--- src/rtl/lcd_framebuffer_axi3_dma_writer.sv ---
// Packs an RGB565 pixel stream into 32-bit words and writes a frame as fixed 16-beat AXI3 INCR bursts.
// Latency: awvalid follows the FIFO reaching 16 words by one cycle; backpressure stalls pixels only when the FIFO is full.

module dma_wr_fifo #(
  parameter int W  = 32,
  parameter int AW = 5
) (
  input  logic          CLK,
  input  logic          RESET,
  input  logic          push_i,
  input  logic [W-1:0]  push_dat_i,
  input  logic          pop_i,
  output logic [W-1:0]  head_dat_o,
  output logic [AW:0]   cnt_o,
  output logic          full_o
);
  localparam int DEPTH = 1 << AW;

  logic [W-1:0]  mem_q [DEPTH];
  logic [AW-1:0] wr_ptr_q, rd_ptr_q;
  logic [AW:0]   cnt_q;

  always_ff @(posedge CLK) begin
    if (push_i) mem_q[wr_ptr_q] <= push_dat_i;
  end

  always_ff @(posedge CLK) begin
    if (RESET) begin
      wr_ptr_q <= '0;
      rd_ptr_q <= '0;
      cnt_q    <= '0;
    end else begin
      if (push_i) wr_ptr_q <= wr_ptr_q + AW'(1);
      if (pop_i)  rd_ptr_q <= rd_ptr_q + AW'(1);
      cnt_q <= cnt_q + (AW+1)'(push_i) - (AW+1)'(pop_i);
    end
  end

  // Show-ahead: the head word is visible without a read strobe.
  assign head_dat_o = mem_q[rd_ptr_q];
  assign cnt_o      = cnt_q;
  assign full_o     = (cnt_q == (AW+1)'(DEPTH));
endmodule

module lcd_framebuffer_axi3_dma_writer #(
  parameter int FRAME_BURSTS    = 4080,
  parameter int FIFO_DEPTH_LOG2 = 5
) (
  input  logic        CLK,
  input  logic        RESET,
  input  logic        START,
  input  logic [31:0] START_ADDRESS,
  output logic        BUSY,
  output logic        DONE,
  output logic        ERROR,
  input  logic [15:0] PIXEL_DATA,
  input  logic        PIXEL_VALID,
  output logic        PIXEL_READY,
  output logic [31:0] m00_axi_awaddr,
  output logic [3:0]  m00_axi_awlen,
  output logic [2:0]  m00_axi_awsize,
  output logic [1:0]  m00_axi_awburst,
  output logic        m00_axi_awvalid,
  input  logic        m00_axi_awready,
  output logic [31:0] m00_axi_wdata,
  output logic [3:0]  m00_axi_wstrb,
  output logic        m00_axi_wlast,
  output logic        m00_axi_wvalid,
  input  logic        m00_axi_wready,
  input  logic [1:0]  m00_axi_bresp,
  input  logic        m00_axi_bvalid,
  output logic        m00_axi_bready
);
  localparam int          CW        = FIFO_DEPTH_LOG2 + 1;
  localparam logic [31:0] PIX_TOTAL = 32'(FRAME_BURSTS) << 5;

  typedef enum logic [2:0] {IDLE, WAIT_DATA, ADDR, DATA, RESP} state_t;

  state_t      state_q, state_d;
  logic [31:0] addr_q, addr_d;
  logic [3:0]  beat_q, beat_d;
  logic [31:0] burst_q, burst_d;
  logic [31:0] pix_cnt_q, pix_cnt_d;
  logic [15:0] hold_q, hold_d;
  logic        odd_q, odd_d;
  logic        err_q, err_d;
  logic        done_q, done_d;

  logic          pix_acc, fifo_push, fifo_pop, fifo_full;
  logic [31:0]   fifo_head;
  logic [CW-1:0] fifo_cnt;

  dma_wr_fifo #(.W(32), .AW(FIFO_DEPTH_LOG2)) u_fifo (
    .CLK        (CLK),
    .RESET      (RESET),
    .push_i     (fifo_push),
    .push_dat_i ({PIXEL_DATA, hold_q}),
    .pop_i      (fifo_pop),
    .head_dat_o (fifo_head),
    .cnt_o      (fifo_cnt),
    .full_o     (fifo_full)
  );

  assign BUSY        = (state_q != IDLE);
  assign PIXEL_READY = BUSY & ~fifo_full & (pix_cnt_q < PIX_TOTAL);
  assign pix_acc     = PIXEL_VALID & PIXEL_READY;
  assign fifo_push   = pix_acc & odd_q;
  assign fifo_pop    = (state_q == DATA) & m00_axi_wready;

  always_comb begin
    state_d   = state_q;
    addr_d    = addr_q;
    beat_d    = beat_q;
    burst_d   = burst_q;
    pix_cnt_d = pix_cnt_q;
    hold_d    = hold_q;
    odd_d     = odd_q;
    err_d     = err_q;
    done_d    = 1'b0;

    if (pix_acc) begin
      pix_cnt_d = pix_cnt_q + 32'd1;
      odd_d     = ~odd_q;
      if (!odd_q) hold_d = PIXEL_DATA;
    end

    case (state_q)
      IDLE: if (START) begin
        state_d   = WAIT_DATA;
        addr_d    = START_ADDRESS;
        err_d     = 1'b0;
        burst_d   = '0;
        beat_d    = '0;
        pix_cnt_d = '0;
        odd_d     = 1'b0;
        hold_d    = '0;
      end
      WAIT_DATA: if (fifo_cnt >= CW'(16)) state_d = ADDR;
      ADDR:      if (m00_axi_awready) state_d = DATA;
      DATA: if (m00_axi_wready) begin
        beat_d = beat_q + 4'd1;
        if (beat_q == 4'd15) state_d = RESP;
      end
      RESP: if (m00_axi_bvalid) begin
        if (m00_axi_bresp != 2'b00) err_d = 1'b1;
        addr_d  = addr_q + 32'd64;
        burst_d = burst_q + 32'd1;
        if (burst_q + 32'd1 == 32'(FRAME_BURSTS)) begin
          state_d = IDLE;
          done_d  = 1'b1;
        end else begin
          state_d = WAIT_DATA;
        end
      end
      default: state_d = IDLE;
    endcase
  end

  always_ff @(posedge CLK) begin
    if (RESET) begin
      state_q   <= IDLE;
      addr_q    <= '0;
      beat_q    <= '0;
      burst_q   <= '0;
      pix_cnt_q <= '0;
      hold_q    <= '0;
      odd_q     <= 1'b0;
      err_q     <= 1'b0;
      done_q    <= 1'b0;
    end else begin
      state_q   <= state_d;
      addr_q    <= addr_d;
      beat_q    <= beat_d;
      burst_q   <= burst_d;
      pix_cnt_q <= pix_cnt_d;
      hold_q    <= hold_d;
      odd_q     <= odd_d;
      err_q     <= err_d;
      done_q    <= done_d;
    end
  end

  assign DONE            = done_q;
  assign ERROR           = err_q;
  assign m00_axi_awaddr  = addr_q;
  assign m00_axi_awlen   = 4'hF;
  assign m00_axi_awsize  = 3'b010;
  assign m00_axi_awburst = 2'b01;
  assign m00_axi_awvalid = (state_q == ADDR);
  assign m00_axi_wdata   = fifo_head;
  assign m00_axi_wstrb   = 4'hF;
  assign m00_axi_wvalid  = (state_q == DATA);
  assign m00_axi_wlast   = (state_q == DATA) && (beat_q == 4'd15);
  assign m00_axi_bready  = (state_q == RESP);
endmodule

--- config.mk ---
export PLATFORM = ihp-sg13g2
export DESIGN_NAME = lcd_framebuffer_axi3_dma_writer
export DESIGN_NICKNAME = d
export VERILOG_FILES = /design/src/rtl/lcd_framebuffer_axi3_dma_writer.sv
export SDC_FILE = /design/constraint.sdc
export NUM_CORES = 1
export LEC_CHECK = 0
export ABC_CLOCK_PERIOD_IN_PS = 6400
export BUFFER_PORTS_ARGS = -buffer_cell sg13g2_buf_2
export CORE_MARGIN = 25
export CORE_UTILIZATION = 48
export CTS_CLUSTER_SIZE = 8
export DETAILED_ROUTE_END_ITERATION = 16
export PLACE_DENSITY_LB_ADDON = 0.12
export SETUP_SLACK_MARGIN = 0.5
export SLEW_MARGIN = 20
export SYNTH_ARGS = -nofsm -noshare
export SYNTH_HDL_FRONTEND = slang
export SYNTH_HIERARCHICAL = 1
export SYNTH_SLANG_ARGS = --single-unit
--- constraint.sdc ---
create_clock -name CLK -period 6.4 [get_ports CLK]
set_clock_uncertainty 0.2 [all_clocks]
set_input_delay 0.64 -clock CLK [delete_from_list [all_inputs] [get_ports CLK]]
set_output_delay 0.64 -clock CLK [all_outputs]
set_load 0.02 [all_outputs]
==> results of run 1 <==
## final timing paths
path                                    endpoint                  startpoint  depth (start not counted)
hold / removal          pix_cnt_q[25]$_SDFF_PP0_    pix_cnt_q[25]$_SDFF_PP0_                          1
hold reg to reg         pix_cnt_q[25]$_SDFF_PP0_    pix_cnt_q[25]$_SDFF_PP0_                          1
setup / recovery               m00_axi_wdata[19]                    register                         10
setup reg to reg  u_fifo/mem_q[31][20]$_DFFE_PP_  u_fifo/cnt_o[2]$_SDFF_PP0_                         11
## worst max-delay path, cell delays in order, from the launching register on
cell and delay, ps:
dfrbpq_1 180, buf_1 200, buf_1 350, buf_1 420, buf_1 420, buf_1 390, buf_1 400, mux4_1 320
a22oi_1 120, nand4_1 150, buf_2 130
## stage by stage
step                      instances  area (sq um)  total power [mW]
final                          5655        119000              17.5
after global routing           5655        119000              17.9
after CTS                      5655        119000              17.6
after detailed placement       5445        109000              10.5
after global placement         5445        109000              10.5
after floorplan                5304        112000              10.4
## layout make-up
type	instances	area [sq um]
inverter	32	180
multi-input combinational	2460	38600
fill	10783	95200
clock buffer	209	9480
tie	1180	8560
clock inverter	1	5.44
timing repair buffer	606	4630
sequential	1167	57200
## logic make-up after synthesis
kind of cell / count (synthesis)
multiplexers: 1412
flip-flops: 1167
AND/OR/NAND/NOR: 709
buffers and inverters: 497
AO/OA/AOI/OAI: 300
XOR/XNOR: 39
other: 3
## Yosys cell counts (47+ instances only)
library cell     n  share of area, %
mux2_1        1248                22
dfrbpq_1      1167                55
nor2_1         282               2.0
buf_1          190               1.3
mux4_1         138               5.1
buf_8          131               3.0
o21ai_1        106              0.93
a21oi_1         90              0.79
a22oi_1         81              0.85
nand2_1         73              0.51
nand4_1         63              0.66
or4_1           63              0.88
buf_4           54              0.76
buf_2           47              0.41
## flip-flops by register name (all words and copies together), names as in the netlist, named ones only
signal	flops
u_fifo/mem_q	1024
burst_q	32
m00_axi_awaddr	32
pix_cnt_q	32
hold_q	16
u_fifo/cnt_o	6
u_fifo/rd_ptr_q	5
u_fifo/wr_ptr_q	5
beat_q	4
state_q	3
DONE	1
ERROR	1
odd_q	1
## report_power, final
group	internal, mW	total (mW)	switching, mW
Sequential	9.98	10.0	0.0364
Clock	4.75	7.07	2.32
Combinational	0.144	0.418	0.274
## per-layer routing
layer / vias to the layer above / global-route usage, % / wire, um
Metal1: 17736 / - / -
Metal2: 15539 / 21.5 / 101000
Metal3: 344 / 17.1 / 97500
Metal4: 18 / 0.0249 / 2070
Metal5: - / 0.00127 / 174
==> flow_summary.toml, run 1 <==
[clocking]
cts_hold_buf = 0
clk_latency_ps = 420
cts_max_level = 5
cts_setup_buffers = 0
cts_num_sinks = 1167
cts.repair.resized = 0
cts_tree = "built"
clockBufferDepth = 4
numCtsBuffers = 195
path_clk_slew_ps = 20
clk_root_buffer_cell = "buf_16"

[synth]
syn_avg_cell_area_sq_um = 25.1
synth_xor_area_share_pct = 0.547
synth_compound_area_share_pct = 2.87
ys.flop_type = "dfrbpq_1"
netlist_instances = 4127
synth_area_sq_um = 104000
ys_ff_latch = 1167
yosysWarnings = 4
synth_cell_types = 42
yosysSeqAreaShare_pct = 55.2
synth_comb_area_leader = "multiplexers"
synthMuxAreaShare_pct = 27.4
synthSimpleGateAreaFrac_pct = 6.38

[setup_path]
worstSetupStartpointType = "register"
worst-setup-path-type = "reg2out"
r2r_slack_ps = 2870
cp.arrival_ps = 3520
cp_data_required_time_ps = 5560
critical_path.max_fanout = 8
end_kind = "output pin"

[timing]
period_share_pct = 68.1
maxSlewHeadroom_pct = 65.0
tightest_slew_ps = 878
period_needed_ps = 4360
setup_tns_ps = 0
finalHoldViolCount = 0
setup_viol = 0
fin_ws_ps = 2040
holdWs_ps = 68.7
rsz0062_at_grt = "false"
drv_fanout = 1
clock.fmax_mhz = 229
slew_viol_final = 0

[flow_run]
maxCapViolCount = 0

[floorplanning]
core_sq_um = 214000
start_util_pct = 48.4
rows = 122
die_h_um = 515
nWellTaps = 0
num_io_pins = 142
fp.dieW_um = 515
dieArea_sq_um = 265000

[grt]
overflow = 0
grt_pass1_wl_mm = 292
grtUsageTotal_pct = 9.59
antenna_found_initial = 4
grt_max_degree = 17
first_global_vias = 36784

[placement]
place_hpwl_mm = 147
io_buffers = 128
dp_slack_ps = 2440
gp_congestion = 0.521

[routing]
ant_nets = 0
drt_iter0_markers = 1318
vias = 33637
drc = 0
routedWlPerCell_um = 35.5
viasPerCell = 5.95
drt-total-wl_mm = 201
drtPass1Iterations = 4

[cells_and_area]
syn2layout_area_growth_pct = 14.5
mostFrequentLayoutCell = "mux2_1"
final_cell_mix = "1248 x mux2_1, 1177 x tiehi, 1167 x dfrbpq_1"
final_core_util_pct = 55.5
diodes = 0
drive_above_1_share_pct = 7.18
final_net_count = 5699

[power_and_ir_drop]
power.density_nw_per_um2 = 148
power.leakage_nw = 6710
peakVddDrop_uv = 2950

[run_status]
violations = "max-fanout violations"
outcome = "complete, but fails checks"

[min_path]
hold_class = "reg2reg"
Power figures use the tool's default switching activity.
==> run 2: changes to the inputs <==
--- a/config.mk
+++ b/config.mk
@@ -5,7 +5,7 @@
 export SDC_FILE = /design/constraint.sdc
 export NUM_CORES = 1
 export LEC_CHECK = 0
-export ABC_CLOCK_PERIOD_IN_PS = 6400
+export ABC_CLOCK_PERIOD_IN_PS = 4200
 export BUFFER_PORTS_ARGS = -buffer_cell sg13g2_buf_2
 export CORE_MARGIN = 25
 export CORE_UTILIZATION = 48
==> constraint.sdc (replaced) <==
create_clock -name CLK -period 4.2 [get_ports CLK]
set_clock_uncertainty 0.2 [all_clocks]
set_input_delay 0.42 -clock CLK [delete_from_list [all_inputs] [get_ports CLK]]
set_output_delay 0.42 -clock CLK [all_outputs]
set_load 0.02 [all_outputs]
==> run 2 against run 1 <==
  * The run still ends with max-fanout violations unresolved
  * Clock power rose by 53%
  * Worst hold slack better by 1.6 ps
  * Sequential power is 53% higher
  * Register-to-register slack worse by 2100 ps
  * Largest cell class unchanged
==> flow_summary.toml, run 2 (synthesis results as in run 1) <==
[clocking]
cts_setup_buffers = 0
cts.repair.resized = 0
clk_root_buffer_cell = "buf_16"
clk_latency_ps = 420
cts_max_level = 5
clockBufferDepth = 4
cts_tree = "built"
numCtsBuffers = 195
cts_num_sinks = 1167
path_clk_slew_ps = 20

[power_and_ir_drop]
power.leakage_nw = 6670
power.density_nw_per_um2 = 223
peakVddDrop_uv = 14300

[cells_and_area]
final_cell_mix = "1248 x mux2_1, 1177 x tiehi, 1167 x dfrbpq_1"
diodes = 0
final_net_count = 5784
final_cell_area_sq_um = 120000
largest_reg_flops = 1024
syn2layout_area_growth_pct = 15.7
regMostFlops = "u_fifo/mem_q"
mostFrequentLayoutCell = "mux2_1"
drive_above_1_share_pct = 8.15

[setup_path]
worstSetupStartpointType = "register"
critical_path.max_fanout = 8
reg2reg_to = "u_fifo/mem_q[13][7]$_DFFE_PP_"
r2r_slack_ps = 750
worst-setup-path-type = "reg2reg"
cp.arrival_ps = 3540
reg2reg_from = "u_fifo/cnt_o[2]$_SDFF_PP0_"
ff2ff_path_depth = 13
end_kind = "register"
cp-endpoint = "u_fifo/mem_q[13][7]$_DFFE_PP_"
cp-startpoint = "u_fifo/cnt_o[2]$_SDFF_PP0_"
cp_data_required_time_ps = 4300

[routing]
ant_nets = 0
drtPass1Iterations = 5
routedWlPerCell_um = 35.5
drt_iter0_markers = 1555
vias = 34056
viasPerCell = 5.93
drt-total-wl_mm = 204
drc = 0

[grt]
grtUsageTotal_pct = 9.76
grt_max_degree = 17
grt_pass1_wl_mm = 297
overflow = 0
antenna_found_initial = 3
first_global_vias = 37058

[timing]
period_needed_ps = 3450
slew_viol_final = 0
setup_viol = 0
maxSlewHeadroom_pct = 59.7
fin_ws_ps = 754
drv_fanout = 1
clock.fmax_mhz = 290
period_share_pct = 82.0
rsz0062_at_grt = "false"
finalHoldViolCount = 0
tightest_slew_ps = 1010
setup_tns_ps = 0

[placement]
place_hpwl_mm = 150
gp_congestion = 0.525
dpl_cell_area_sq_um = 110000
io_buffers = 128
dp_slack_ps = 846

[floorplanning]
rows = 122
start_util_pct = 48.4
fp.dieW_um = 515
core_sq_um = 214000
die_h_um = 515
num_io_pins = 142
dieArea_sq_um = 265000
nWellTaps = 0

[run_status]
violations = "max-fanout violations"
outcome = "complete, but fails checks"

[flow_run]
maxCapViolCount = 0

[min_path]
hold_class = "reg2reg"
run 2: cell count changes in the layout (fill, tap and decap cells not counted), sizes merged:
| cell | previous run | this run |
|---|---|---|
| dlygate4sd3 | 0 | 46 |
| buf | 815 | 854 |
run 2: repair_timing:
item	4_1_cts	5_1_grt
hold buffers	46	0
setup endpoints to repair	0	0
endpoints found under the hold margin	60	0
run 2: worst min path at each step:
| stage | to | startpoint | depth (start not counted) |
|---|---|---|---|
| 2_1_floorplan | pix_cnt_q[19]$_SDFF_PP0_ | pix_cnt_q[19]$_SDFF_PP0_ | 1 |
| 3_3_place_gp | pix_cnt_q[25]$_SDFF_PP0_ | pix_cnt_q[25]$_SDFF_PP0_ | 1 |
| 3_5_place_dp | pix_cnt_q[28]$_SDFF_PP0_ | pix_cnt_q[28]$_SDFF_PP0_ | 1 |
| 4_1_cts | m00_axi_awaddr[30]$_SDFFE_PP0P_ | RESET | 3 |
| 5_1_grt | u_fifo/mem_q[15][17]$_DFFE_PP_ | PIXEL_DATA[1] | 2 |
| 6_report | pix_cnt_q[22]$_SDFF_PP0_ | pix_cnt_q[22]$_SDFF_PP0_ | 1 |
run 2: cell type report:
cell class                 instances  area (sq um)
clock buffer                     209          9480
inverter                          32           180
timing repair buffer             691          5880
tie                             1180          8560
clock inverter                     1          5.44
fill                           10684         94000
multi-input combinational       2460         38600
sequential                      1167         57200
run 2: through the flow:
stage               instances  total power, mW  util (%)  hold WS [ps]
floorplan                5304             15.8         -          54.1
global placement         5484             16.0      51.3          64.1
detailed placement       5484             16.0      51.3          65.1
CTS                      5740             26.8      56.0          1.07
global route             5740             27.3      56.0          19.7
finish                   5740             26.7      56.0          70.3
run 2: power breakdown:
part | switching, mW | internal (mW) | total (mW)
sequential | 0.0571 | 15.2 | 15.3
clock | 3.51 | 7.24 | 10.8
combinational | 0.430 | 0.242 | 0.672
run 2: worst max-delay path: stages (launching register included):
cell	delay (ps)
dfrbpq_1	240
nor3_1	90
and3_1	110
nor4_1	120
nand3_1	140
or4_1	350
nor2_1	160
buf_1	220
nand2_2	90
or2_1	200
buf_1	150
nor2_1	590
buf_1	430
mux2_1	230
run 2: per-layer routing:
layer,part of all wire [%],up-vias,track usage (%),wire length (um)
Metal5,0.032,-,0,66
Metal4,1.6,9,0.165,3250
Metal3,48,415,17.2,98000
Metal2,50,15734,22.1,103000
Metal1,-,17898,-,-
==> run 3: changes to the inputs <==
--- a/config.mk
+++ b/config.mk
@@ -5,7 +5,7 @@
 export SDC_FILE = /design/constraint.sdc
 export NUM_CORES = 1
 export LEC_CHECK = 0
-export ABC_CLOCK_PERIOD_IN_PS = 4200
+export ABC_CLOCK_PERIOD_IN_PS = 3550
 export BUFFER_PORTS_ARGS = -buffer_cell sg13g2_buf_2
 export CORE_MARGIN = 25
 export CORE_UTILIZATION = 48
==> constraint.sdc (replaced) <==
create_clock -name CLK -period 3.55 [get_ports CLK]
set_clock_uncertainty 0.2 [all_clocks]
set_input_delay 0.355 -clock CLK [delete_from_list [all_inputs] [get_ports CLK]]
set_output_delay 0.355 -clock CLK [all_outputs]
set_load 0.02 [all_outputs]
==> run 3 against run 2 <==
  * The flow still finishes with violations (max-fanout violations)
  * Sequential cell count did not move
  * Largest cell class unchanged
  * Count of clock-buffer cells in the layout did not move
  * Worst hold slack got worse by 1.4 ps
  * Register-to-register slack got worse by 20 ps
  * Global-route usage rose by 0.11 points
  * Largest power group unchanged
  * Die area did not move
  * Final area rose by 1.1%
  * Core utilization rose by 0.60 points
==> flow_summary.toml, run 3 (synthesis results as in run 1) <==
[clocking]
clockBufferDepth = 4
path_clk_slew_ps = 20
cts_max_level = 5
clk_root_buffer_cell = "buf_16"
numCtsBuffers = 195
clk_latency_ps = 420
cts_num_sinks = 1167
cts_tree = "built"

[routing]
viasPerCell = 5.88
drtPass1Iterations = 5
drt-total-wl_mm = 206
vias = 34225
drt_iter0_markers = 1432
routedWlPerCell_um = 35.4
ant_nets = 0
drc = 0

[placement]
dpl_cell_area_sq_um = 110000
place_hpwl_mm = 152
placed_cells = 5516
gp_congestion = 0.528
io_buffers = 128

[grt]
overflow = 0
grtUsageTotal_pct = 9.88
antenna_found_initial = 4
first_global_vias = 37191
grt_pass1_wl_mm = 300
grt_max_degree = 17

[timing]
setup_viol = 0
clock.fmax_mhz = 355
drv_fanout = 1
slew_viol_final = 0
rsz0062_at_grt = "false"
period_share_pct = 79.4
tightest_slew_ps = 612
maxSlewHeadroom_pct = 75.6
setup_tns_ps = 0
holdWs_ps = 68.9
finalHoldViolCount = 0
period_needed_ps = 2820

[cells_and_area]
diodes = 0
largest_reg_flops = 1024
final_cell_area_sq_um = 121000
regMostFlops = "u_fifo/mem_q"
stdcell_count = 5820
drive_above_1_share_pct = 9.93
syn2layout_area_growth_pct = 17.0
final_cell_mix = "1248 x mux2_1, 1177 x tiehi, 1165 x dfrbpq_1"
mostFrequentLayoutCell = "mux2_1"
final_net_count = 5864

[min_path]
hold_class = "reg2reg"
worstHoldStart = "pix_cnt_q[28]$_SDFF_PP0_"

[floorplanning]
start_util_pct = 48.4
dieArea_sq_um = 265000
num_io_pins = 142
core_sq_um = 214000
nWellTaps = 0
fp.dieW_um = 515
rows = 122
die_h_um = 515

[setup_path]
cp_top_family = "simple AND/OR/NAND/NOR gates"
cp.arrival_ps = 2920
critPathMostFrequentCell = "buf_1"
worst-setup-path-type = "reg2reg"
crit_path_cell_trace = "nor3_1 -> and3_1 -> nor4_1 -> nand3_1 -> or4_1 -> nor2_2 -> nor2b_2 -> nand2_2 -> nor4_2 -> buf_1 -> buf_1 -> mux2_2"
slowest_stage = "or4_1"
critPathBufInv = 2
reg2reg_from = "u_fifo/cnt_o[2]$_SDFF_PP0_"
critical_path.max_fanout = 8
cp-startpoint = "u_fifo/cnt_o[2]$_SDFF_PP0_"
slowest_delay_ps = 340
worstSetupStartpointType = "register"
end_kind = "register"
cp_data_required_time_ps = 3650

[power_and_ir_drop]
power.density_nw_per_um2 = 261
peakVddDrop_uv = 6940
power.leakage_nw = 6610

[flow_run]
maxCapViolCount = 0

[run_status]
outcome = "complete, but fails checks"
violations = "max-fanout violations"
run 3: final timing paths:
kind                                       end  slack, ps  cells past startpoint
setup / recovery  u_fifo/mem_q[2][3]$_DFFE_PP_        730                     12
hold / removal        pix_cnt_q[28]$_SDFF_PP0_         70                      1
setup reg to reg  u_fifo/mem_q[2][3]$_DFFE_PP_        730                     12
hold reg to reg       pix_cnt_q[28]$_SDFF_PP0_         70                      1
run 3: timing repair:
| item | CTS | global route |
|---|---|---|
| pin swaps | 3 | 16 |
| hold buffers | 60 | 0 |
| endpoints found under the setup margin | 30 | 343 |
| resized for setup | 17 | 19 |
| setup buffers | 3 | 31 |
| hold endpoints to repair | 87 | 0 |
run 3: area by class of cell:
| class | instances | area [sq um] |
|---|---|---|
| fill | 10651 | 92700 |
| timing repair buffer | 771 | 7120 |
| multi-input combinational | 2460 | 38600 |
| tie | 1180 | 8560 |
| sequential | 1167 | 57200 |
| inverter | 32 | 180 |
| clock buffer | 209 | 9480 |
| clock inverter | 1 | 5.44 |
run 3: per-stage QoR:
stage | total power [mW] | setup slack (ps) | util (%)
2_1_floorplan | 18.7 | 1080 | -
5_1_grt | 32.3 | 503 | 56.6
6_report | 31.6 | 730 | 56.6
3_3_place_gp | 18.9 | 513 | 51.5
3_5_place_dp | 19.0 | 503 | 51.5
4_1_cts | 31.7 | 507 | 56.5
run 3: where the power goes:
group | internal, mW | switching (mW)
sequential | 18.0 | 0.0666
clock | 8.56 | 4.17
combinational | 0.294 | 0.508
total | 26.9 | 4.75
run 3: layer usage:
metal	global-route usage [%]	routed length [um]	vias up
Metal1	-	-	18073
Metal3	17.5	100000	337
Metal2	22.3	104000	15805
Metal4	0.0436	2330	10
Metal5	0	49	-
